**src/rtl/coproc_pkg.sv**
```systemverilog
// Shared coprocessor constants: mode encoding and layout of the cause vector.
package coproc_pkg;

    localparam int CAUSE_W       = 2;
    localparam int CAUSE_OVF_BIT = 0;
    localparam int CAUSE_USR_BIT = 1;

    localparam logic MODE_NORMAL    = 1'b0;
    localparam logic MODE_INTERRUPT = 1'b1;

    typedef logic [CAUSE_W-1:0] cause_t;

endpackage

```
**src/rtl/mode_sync.sv**
```systemverilog
// N-stage flop synchronizer with synchronous active-high reset.
module mode_sync #(
    parameter int N = 2
) (
    input  logic clk,
    input  logic reset,
    input  logic d,
    output logic q
);

    logic [N-1:0] chain_q;
    logic [N-1:0] chain_d;

    always_comb begin
        chain_d = {chain_q[N-2:0], d};
    end

    always_ff @(posedge clk) begin
        if (reset) begin
            chain_q <= '0;
        end else begin
            chain_q <= chain_d;
        end
    end

    assign q = chain_q[N-1];

endmodule

```
**src/rtl/mode_logic_ctrl.sv**
```systemverilog
// Normal/interrupt mode selector with registered mode, cause and entry pulse.
// Build option MODE_LOGIC_SYNC_EN inserts a SYNC_STAGES-deep synchronizer on userInput.
module mode_logic_ctrl
    import coproc_pkg::*;
#(
    parameter int SYNC_STAGES = 2
) (
    input  logic               clk,
    input  logic               reset,
    input  logic               overflow,
    input  logic               userInput,
    input  logic               interruptsEnabled,
    output logic               mode,
    output logic [CAUSE_W-1:0] cause,
    output logic               mode_entry
);

    if (SYNC_STAGES < 2 || SYNC_STAGES > 4) begin : g_bad_sync_stages
        $error("SYNC_STAGES must be in 2..4");
    end

    logic   u_eff;
    logic   req;
    logic   mode_q, mode_d;
    cause_t cause_q, cause_d;
    logic   mode_entry_q, mode_entry_d;

`ifdef MODE_LOGIC_SYNC_EN
    mode_sync #(
        .N(SYNC_STAGES)
    ) u_mode_sync (
        .clk   (clk),
        .reset (reset),
        .d     (userInput),
        .q     (u_eff)
    );
`else
    assign u_eff = userInput;
`endif

    // Level-driven: mode tracks the masked request every cycle, nothing is latched.
    always_comb begin
        req          = interruptsEnabled & (overflow | u_eff);
        mode_d       = MODE_NORMAL;
        cause_d      = '0;
        mode_entry_d = 1'b0;
        if (req) begin
            mode_d                 = MODE_INTERRUPT;
            cause_d[CAUSE_OVF_BIT] = overflow;
            cause_d[CAUSE_USR_BIT] = u_eff;
            mode_entry_d           = (mode_q == MODE_NORMAL);
        end
    end

    always_ff @(posedge clk) begin
        if (reset) begin
            mode_q       <= MODE_NORMAL;
            cause_q      <= '0;
            mode_entry_q <= 1'b0;
        end else begin
            mode_q       <= mode_d;
            cause_q      <= cause_d;
            mode_entry_q <= mode_entry_d;
        end
    end

    assign mode       = mode_q;
    assign cause      = cause_q;
    assign mode_entry = mode_entry_q;

endmodule

```
**config.mk**
```make
export PLATFORM = asap7
export DESIGN_NAME = mode_logic_ctrl
export DESIGN_NICKNAME = d
export VERILOG_FILES = /design/src/rtl/coproc_pkg.sv /design/src/rtl/mode_sync.sv /design/src/rtl/mode_logic_ctrl.sv
export SDC_FILE = /design/constraint.sdc
export NUM_CORES = 1
export LEC_CHECK = 0
export BUFFER_PORTS_ARGS = -buffer_cell BUFx2_ASAP7_75t_R
export CAP_MARGIN = 20
export CORE_AREA = 1.2 1.2 5.3 5.5
export CORNER = WC
export CTS_BUF_LIST = BUFx16f_ASAP7_75t_R
export DETAILED_ROUTE_END_ITERATION = 16
export DIE_AREA = 0 0 6.5 6.7
export GPL_TIMING_DRIVEN = 0
export PLACE_DENSITY = 0.43
export SYNTH_ARGS = -nofsm -noshare
export SYNTH_HDL_FRONTEND = slang
export SYNTH_SLANG_ARGS = --single-unit
```
**constraint.sdc**
```tcl
# times in ps, capacitances in fF
create_clock -name clk -period 340 [get_ports clk]
set_clock_uncertainty 10 [all_clocks]
set_input_delay 17 -clock clk [delete_from_list [all_inputs] [get_ports clk]]
set_output_delay 17 -clock clk [all_outputs]
set_load 10 [all_outputs]
```
# Yosys cells after proc, flatten, opt, wreduce, memory -nomap -nowiden
# Cells that the tools add are included.
[op_classes]
magnitude_cmp = 0
shift = 0
eq_ne = 0
muxes = 1
div_mod_pow = 0
n_addsub = 0
n_bitwise = 4
multipliers = 0
reduce_logical = 1
[op_table]
columns = ["operator", "count"]
rows = [
  ["1-bit inverter", 2],
  ["2-bit OR reduction", 1],
  ["1-bit bitwise AND", 1],
  ["1-bit 2-to-1 mux", 1],
  ["1-bit bitwise OR", 1],
]
[totals]
memories = 0
in_bits = 5
output_inout_bits = 4
wordCells = 9
ram_bits = 0
latch_bits = 0
mem_bits_ro = 0
ff_bits = 4

# Longest topological paths before layout
# Gate-level depths: netlist of run 1.
[logic_depth]
word_depth = 4
ltp_mapped = 2
depth_no_buf = 2

# Worst setup path before layout of run 1
# Ideal clock, no wire load.
[synth_path]
path_type = "reg-to-output"
start = "register mode_q (netlist: mode)"
end = "output mode"
arrival_ps = 152.7
n_path_buf = 0
path_slack_ps = 160.3
stages_incl_launch_ff = 2
required_time_ps = 313.0
cell_sequence = "DFFHQNx1 INVx1"
[synth_rtl]
columns = ["item", "line_no", "text"]
rows = [
  ["start: declaration", "mode_logic_ctrl.sv:24", "logic mode_q, mode_d;"],
  ["start signal: assignment", "mode_logic_ctrl.sv:61", "mode_q <= mode_d;"],
  ["end: declaration", "mode_logic_ctrl.sv:13", "output logic mode,"],
]
# No word-level cell between the ends.

# Final worst setup path of run 1
[layout_path]
start = "register mode_q (netlist: mode)"
end = "output mode"
# No word-level cell between the ends.

==> results of run 1 <==
-- synth_stat cells --
| cell type | instances | share of area (%) |
|---|---|---|
| DFFHQNx1 | 4 | 63 |
| INVx1 | 5 | 12 |
| AND3x1 | 3 | 14 |
| OR2x2 | 1 | 4.7 |
| AND4x2 | 1 | 6.3 |
-- tightest hold or removal path: stages --
cell    delay, ps
BUFx2          19
INVx1          15
AND3x1         26
-- state kept, by name (all words and copies together) (netlist names) --
name and cells:
mode 1, cause 2, mode_entry 1
-- power breakdown --
part	switching [W]	internal, W
clock	0.00000812	0.0000474
combinational	0.00000300	0.00000201
sequential	0.000000166	0.0000116
-- metrics by stage --
stage,instance area (um^2),util (%)
2_1_floorplan,1.85,-
3_3_place_gp,3.31,20.2
3_5_place_dp,3.31,20.2
4_1_cts,4.64,28.3
5_1_grt,4.64,28.3
6_report,4.64,28.3
-- metal layers --
layer  share of wire [%]  global-route usage [%]  vias to the layer above
M1                     -                       -                       74
M2                    50                    3.07                       69
M3                    25                    1.52                       14
M4                    18                    2.23                        5
M5                   5.0                    1.54                        0
M6                     0                       0                        0
M7                     0                       0                        -
-- final timing paths --
| kind | start | end |
|---|---|---|
| worst max register to register | mode | mode_entry |
| worst min-delay path | reset | mode |
| worst max-delay path | mode | mode |
| worst min register to register | mode | mode_entry |
-- final cells by class --
class	instances	area (um^2)	share of cell area (%)
Timing Repair Buffer	13	0.948	20.4
Sequential cell	4	1.17	25.2
Clock buffer	3	0.962	20.8
Multi-Input combinational cell	5	0.467	10.1
Inverter	5	0.219	4.72
Tap cell	30	0.875	18.9
-- cells by family after synthesis --
kind of cell	Yosys count	share of synthesized area (%)
flip-flops	4	63.0
buffers and inverters	5	11.8
AND/OR/NAND/NOR	5	25.2
-- repair_timing --
action	in CTS	in global routing
setup buffers	0	0
hold buffers	5	0
endpoints found under the hold margin	4	0
-- placed cells by master, fill, tap and decap left out, drive strengths merged --
cell type,Yosys,layout
OR2,1,1
DFFHQN,4,4
INV,5,5
AND4,1,1
BUF,0,16
AND3,3,3
==> metrics.txt, run 1 <==
status=finished, final reports clean; cell count after synthesis=14; setup ws final=111 ps; Pwr Density=15600 nW/um^2; GRT overflow=0; diode count=0; FF+latch count, synth=4; Final #Nets=37; Core ar.=16.4 um^2; DR WL/cell=0.667 um; Fill cells=84; DRC Markers=0; Setup Viol. Count Final=0; Slew HR=74.4%; post-cts sizing count=0; pre-CTS setup slack=158 ps; H-tree depth=1; critical path fanouts, max=2; Data arrival, critical path=202 ps; max incr delay on CP=77 ps; pin count of the biggest net entering global routing=5; Die Wd=6.50 um; Fin Setup TNS=0 ps; proportion of layout cells with a drive suffix above 1=60.0%; Slowest-stage cell, CP=DFFHQNx1; DRT M2 WL=20 um; Required @ worst endpoint=313 ps; Final period util=67.4%; chip height=6.70 um; Ys Warns=1; # rows=15; M3 wire length=10 um; Crit. End Element=output port; Initial Util=11.3%; number of max-cap violations=0; vias in the first global route=180; GPL Wtd Cong=0.450; Final Total Pwr=0.0000724 W; startpoint types=register; clock sink count=4; Synth cell types=5; Reg2Reg Depth=1; Ports=9; IO buf count=8; Num CTS Buffers=3; CTS Buffer Depth=2; Die ar.=43.6 um^2; first-pass GRT wire length=74 um; synth-to-layout area growth=150%; Hold Path Depth=3; CP bufs+invs=2; fin. max-slew vios=0; initial DRC count=0; Hold Vio Cnt, Final=0; Finished Layout Cells=60; vias per cell=2.70; GRT Overall Usage=1.61%; cell count after placement=52; clock root buffer=BUFx16f; Routed Antenna Nets=0; Seq/Total Area, Yosys=63.0%; Hold WS=3.84 ps; Largest delay share family, worst path=flip-flops; worst min path class=in -> reg; via count=162; CTS tree=built; mapped cell area=1.85 um^2; drt pass-1 iters=1; Clock Pin Slew Worst Setup and Hold Paths=9 ps; VDD IR-drop max=2.79 mV; critical-path cell list=INVx1, BUFx2; final WL=40 um; worst slew pin tran=82.0 ps; Clk Latency, worst-skew pair=47 ps; WS Path Type=reg -> out; Final min period=229 ps; total stage count of the critical path=2; syn_nets=19; RSZ-0062 raised after global routing=false; Synth Area per Inst=0.132 um^2; Leakage=57.8 nW; R2R setup slack=180 ps; M4 WL=7 um; Achievable Freq=4370 MHz
No activity file was read; power rests on OpenSTA's default activity.
==> run 2, diff against run 1 <==
- clock period: 340 -> 240 ps (I/O delays scaled with it)
==> run 2 against run 1 <==
Utilization is 0.44 points higher. Critical path depth stayed put. Clock-buffer cell count is the same. Largest cell class unchanged. Highest routed layer unchanged. Total power rose by 42%. Non-clock buffer count increased by 1. Register-to-register slack lost 100 ps. Global-route usage rose by 0.085 points. Worst setup slack worse by 95 ps.
==> metrics.txt, run 2 (same netlist as run 1, synthesis figures left out) <==
Clk Latency, worst-skew pair=47 ps; Die Wd=6.50 um; Clk pwr share=76.5%; VDD IR-drop max=3.88 mV; final WL=43 um; clock sink count=4; pin count of the biggest net entering global routing=5; most frequent cells in the layout=BUFx2, INVx1, DFFHQNx1; Core ar.=16.4 um^2; vias per cell=2.75; Routed Antenna Nets=0; GRT Overall Usage=1.69%; fin. max-slew vios=0; number of max-cap violations=0; WS Path Type=reg -> out; Achievable Freq=4460 MHz; Logic pwr share=7.2%; Final #Nets=38; Reg2Reg Depth=1; Required @ worst endpoint=218 ps; Post-CTS Setup Bufs=0; Leakage=59.3 nW; drt pass-1 iters=1; Setup Viol. Count Final=0; Hold Vio Cnt, Final=0; clock root buffer=BUFx16f; Pwr Density=21800 nW/um^2; CTS tree=built; worst slew pin tran=82.0 ps; status=finished, final reports clean; internal power=0.0000866 W; commonest non-fill, non-tap cell in the layout=BUFx2; Hold WS=1.88 ps; first-pass GRT wire length=78 um; Initial Util=11.3%; IO buf count=8; power share of the sequential group=16.3%; DRC Markers=0; GPL Wtd Cong=0.450; Hold EP=mode_entry; switch share=15.6%; # rows=15; Data arrival, critical path=202 ps; Net Switching=0.0000160 W; critical path fanouts, max=2; worst flop-to-flop path startpoint=mode; H-tree depth=1; chip height=6.70 um; CTS Buffer Depth=2; max reg flops=2; via count=168; Ports=9; Hold Path Origin=reset; GRT overflow=0; Crit. End Element=output port; Final min period=224 ps; initial DRC count=0; worst min path class=in -> reg; Slew HR=74.4%; startpoint types=register; Final period util=93.5%; Hold Path Depth=3; R2R setup slack=80 ps; synth-to-layout area growth=154%; RSZ-0062 raised after global routing=false; DR WL/cell=0.705 um; Fin Setup TNS=0 ps; vias in the first global route=195; Clock Pin Slew Worst Setup and Hold Paths=9 ps; Num CTS Buffers=3; diode count=0; proportion of layout cells with a drive suffix above 1=61.3%; Die ar.=43.6 um^2; reg2reg end=mode_entry
[run 2: how the worst max path moves through the flow]
| stage | depth (start not counted) | to | from | slack, ps |
|---|---|---|---|---|
| after CTS | 2 | mode | mode | 14 |
| final | 2 | mode | mode | 16 |
| after detailed placement | 2 | mode | mode | 63 |
| after global routing | 2 | mode | mode | 8 |
| after floorplan | 1 | mode | mode | 65 |
| after global placement | 2 | mode | mode | 65 |
[run 2: routing by layer]
metal  part of all wire (%)  vias up  GRT usage (%)  wire (um)
M7                        0        -              0          0
M6                        0        0              0          0
M5                      4.7        0           1.54          2
M4                       16        5           2.23          7
M3                       28       14           1.98         12
M2                       47       73           2.99         20
M1                        -       76              -          -
[run 2: area by class of cell]
| cell class | instances | area [um^2] |
|---|---|---|
| fillers | 88 | 11.7 |
| inverters | 5 | 0.219 |
| multi-input cells | 5 | 0.467 |
| repair buffers | 14 | 1.02 |
| clock buffers | 3 | 0.962 |
| flip-flops and latches | 4 | 1.17 |
| well taps | 30 | 0.875 |
[run 2: metrics by stage]
step	instances	utilization [%]	setup WS, ps	power, W	area, um^2
global route	61	28.7	8.13	0.000105	4.71
finish	61	28.7	15.7	0.000103	4.71
global placement	52	20.2	65.2	0.0000231	3.31
floorplan	14	-	65.3	0.0000212	1.85
detailed placement	52	20.2	63.2	0.0000232	3.31
CTS	61	28.7	13.7	0.000103	4.71
[run 2: critical path: stages (launching register included)]
cell and delay (ps):
DFFHQNx1 77, INVx1 18, BUFx2 59
[run 2: timing repair]
item                                   in CTS  in global routing
hold buffers                                6                  0
endpoints found under the hold margin       4                  0
gates resized for setup                     0                  0
[run 2: power by group through the flow]
stage               Combinational [W]  Sequential (W)  Clock (W)
floorplan                  0.00000419       0.0000170          0
global placement           0.00000615       0.0000170          0
detailed placement         0.00000623       0.0000170          0
CTS                        0.00000736       0.0000167  0.0000792
global route               0.00000770       0.0000168  0.0000809
finish                     0.00000735       0.0000167  0.0000785
==> run 3, diff against run 2 <==
- CAP_MARGIN: 20 -> 0
- HOLD_SLACK_MARGIN: unset -> 8.0
==> run 3 against run 2 <==
Via count increased by 2.4%. Worst hold slack improved by 17 ps. Final cell count increased by 1.6%. Sequential power about the same. Utilization increased by 0.44 points. Non-clock buffer count increased by 1. Critical path depth unchanged. Maximum frequency increased by 0.14%. Sequential share of layout area decreased by 0.38 points. Wire length unchanged. First-iteration DRC count unchanged. Register-to-register slack about the same. Largest power group unchanged.
==> metrics.txt, run 3 (same netlist as run 1, synthesis figures left out) <==
chip height=6.70 um; worst flop-to-flop path startpoint=mode; CTS tree=built; cell count after placement=52; Final period util=93.3%; Hold Path Origin=interruptsEnabled; clock sink count=4; Pwr Density=21500 nW/um^2; Hold Vio Cnt, Final=0; hold_buf cts=7; status=finished, final reports clean; Setup Viol. Count Final=0; Clk Latency, worst-skew pair=47 ps; vias in the first global route=199; initial DRC count=0; drt pass-1 iters=1; IO buf count=8; clock root buffer=BUFx16f; Fill cells=89; fin. max-slew vios=0; Clock Pin Slew Worst Setup and Hold Paths=9 ps; critical path fanouts, max=2; Post-CTS Setup Bufs=0; pin count of the biggest net entering global routing=5; proportion of layout cells with a drive suffix above 1=62.5%; Finished Layout Cells=62; final WL=43 um; diode count=0; placed inst area=3.31 um^2; via count=172; GPL Wtd Cong=0.450; Hold EP=mode_entry; synth-to-layout area growth=158%; # rows=15; Core ar.=16.4 um^2; RSZ-0062 raised after global routing=false; Slew HR=74.4%; vias per cell=2.77; Data arrival, critical path=202 ps; post-cts sizing count=0; Initial Util=11.3%; R2R setup slack=80 ps; commonest non-fill, non-tap cell in the layout=BUFx2; Die ar.=43.6 um^2; reg2reg end=mode_entry; most frequent cells in the layout=BUFx2, INVx1, DFFHQNx1; GRT Overall Usage=1.69%; Routed Antenna Nets=0; GRT overflow=0; worst min path class=in -> reg; H-tree depth=1; Reg2Reg Depth=1; DR WL/cell=0.694 um; max reg flops=2; Num CTS Buffers=3; Leakage=60.3 nW; Required @ worst endpoint=218 ps; Core Util, Final=29.2%; worst slew pin tran=81.9 ps; WS Path Type=reg -> out; DRC Markers=0; Ports=9; Final min period=224 ps; VDD IR-drop max=3.88 mV; Final Cell Area=4.78 um^2; Die Wd=6.50 um; first-pass GRT wire length=76 um; Hold WS=18.5 ps; Final #Nets=39; Hold Path Depth=3; Achievable Freq=4460 MHz; Crit. End Element=output port; Fin Setup TNS=0 ps; startpoint types=register; number of max-cap violations=0; CTS Buffer Depth=2
run 3: changes by cell type in the layout (fill, tap and decap cells not counted), sizes merged:
cell and change:
BUF +1
run 3: through the flow:
step / worst slack (ps) / power [W]
after global routing: 8.13 / 0.000106
after detailed placement: 63.2 / 0.0000232
after global placement: 65.2 / 0.0000231
final: 16.0 / 0.000103
after CTS: 13.7 / 0.000104
after floorplan: 65.3 / 0.0000212
run 3: how the worst max path moves through the flow:
stage	from	end	slack [ps]	cells after the start
after floorplan	mode	mode	65	1
after global placement	mode	mode	65	2
after detailed placement	mode	mode	63	2
after CTS	mode	mode	14	2
after global routing	mode	mode	8	2
final	mode	mode	16	2
run 3: worst max-delay path, cell delays in order, from the launching register on:
cell	delay, ps
DFFHQNx1	77
INVx1	18
BUFx2	59
run 3: power by group:
group / internal (W) / switching, W
Clock: 0.0000671 / 0.0000114
Combinational: 0.00000316 / 0.00000436
Sequential: 0.0000165 / 0.000000236
Total: 0.0000867 / 0.0000160
run 3: final cells by class:
| class | instances | area, um^2 | area share [%] |
|---|---|---|---|
| Timing Repair Buffer | 15 | 1.09 | 22.9 |
| Multi-Input combinational cell | 5 | 0.467 | 9.76 |
| Clock buffer | 3 | 0.962 | 20.1 |
| Inverter | 5 | 0.219 | 4.57 |
| Sequential cell | 4 | 1.17 | 24.4 |
| Tap cell | 30 | 0.875 | 18.3 |
run 3: layer usage:
metal  routed length, um  GRT usage (%)  share of wire (%)
M7                     0              0                  0
M6                     0              0                  0
M5                     2           1.54                4.7
M4                     8           2.42                 19
M3                    13           1.98                 30
M2                    19           2.82                 44
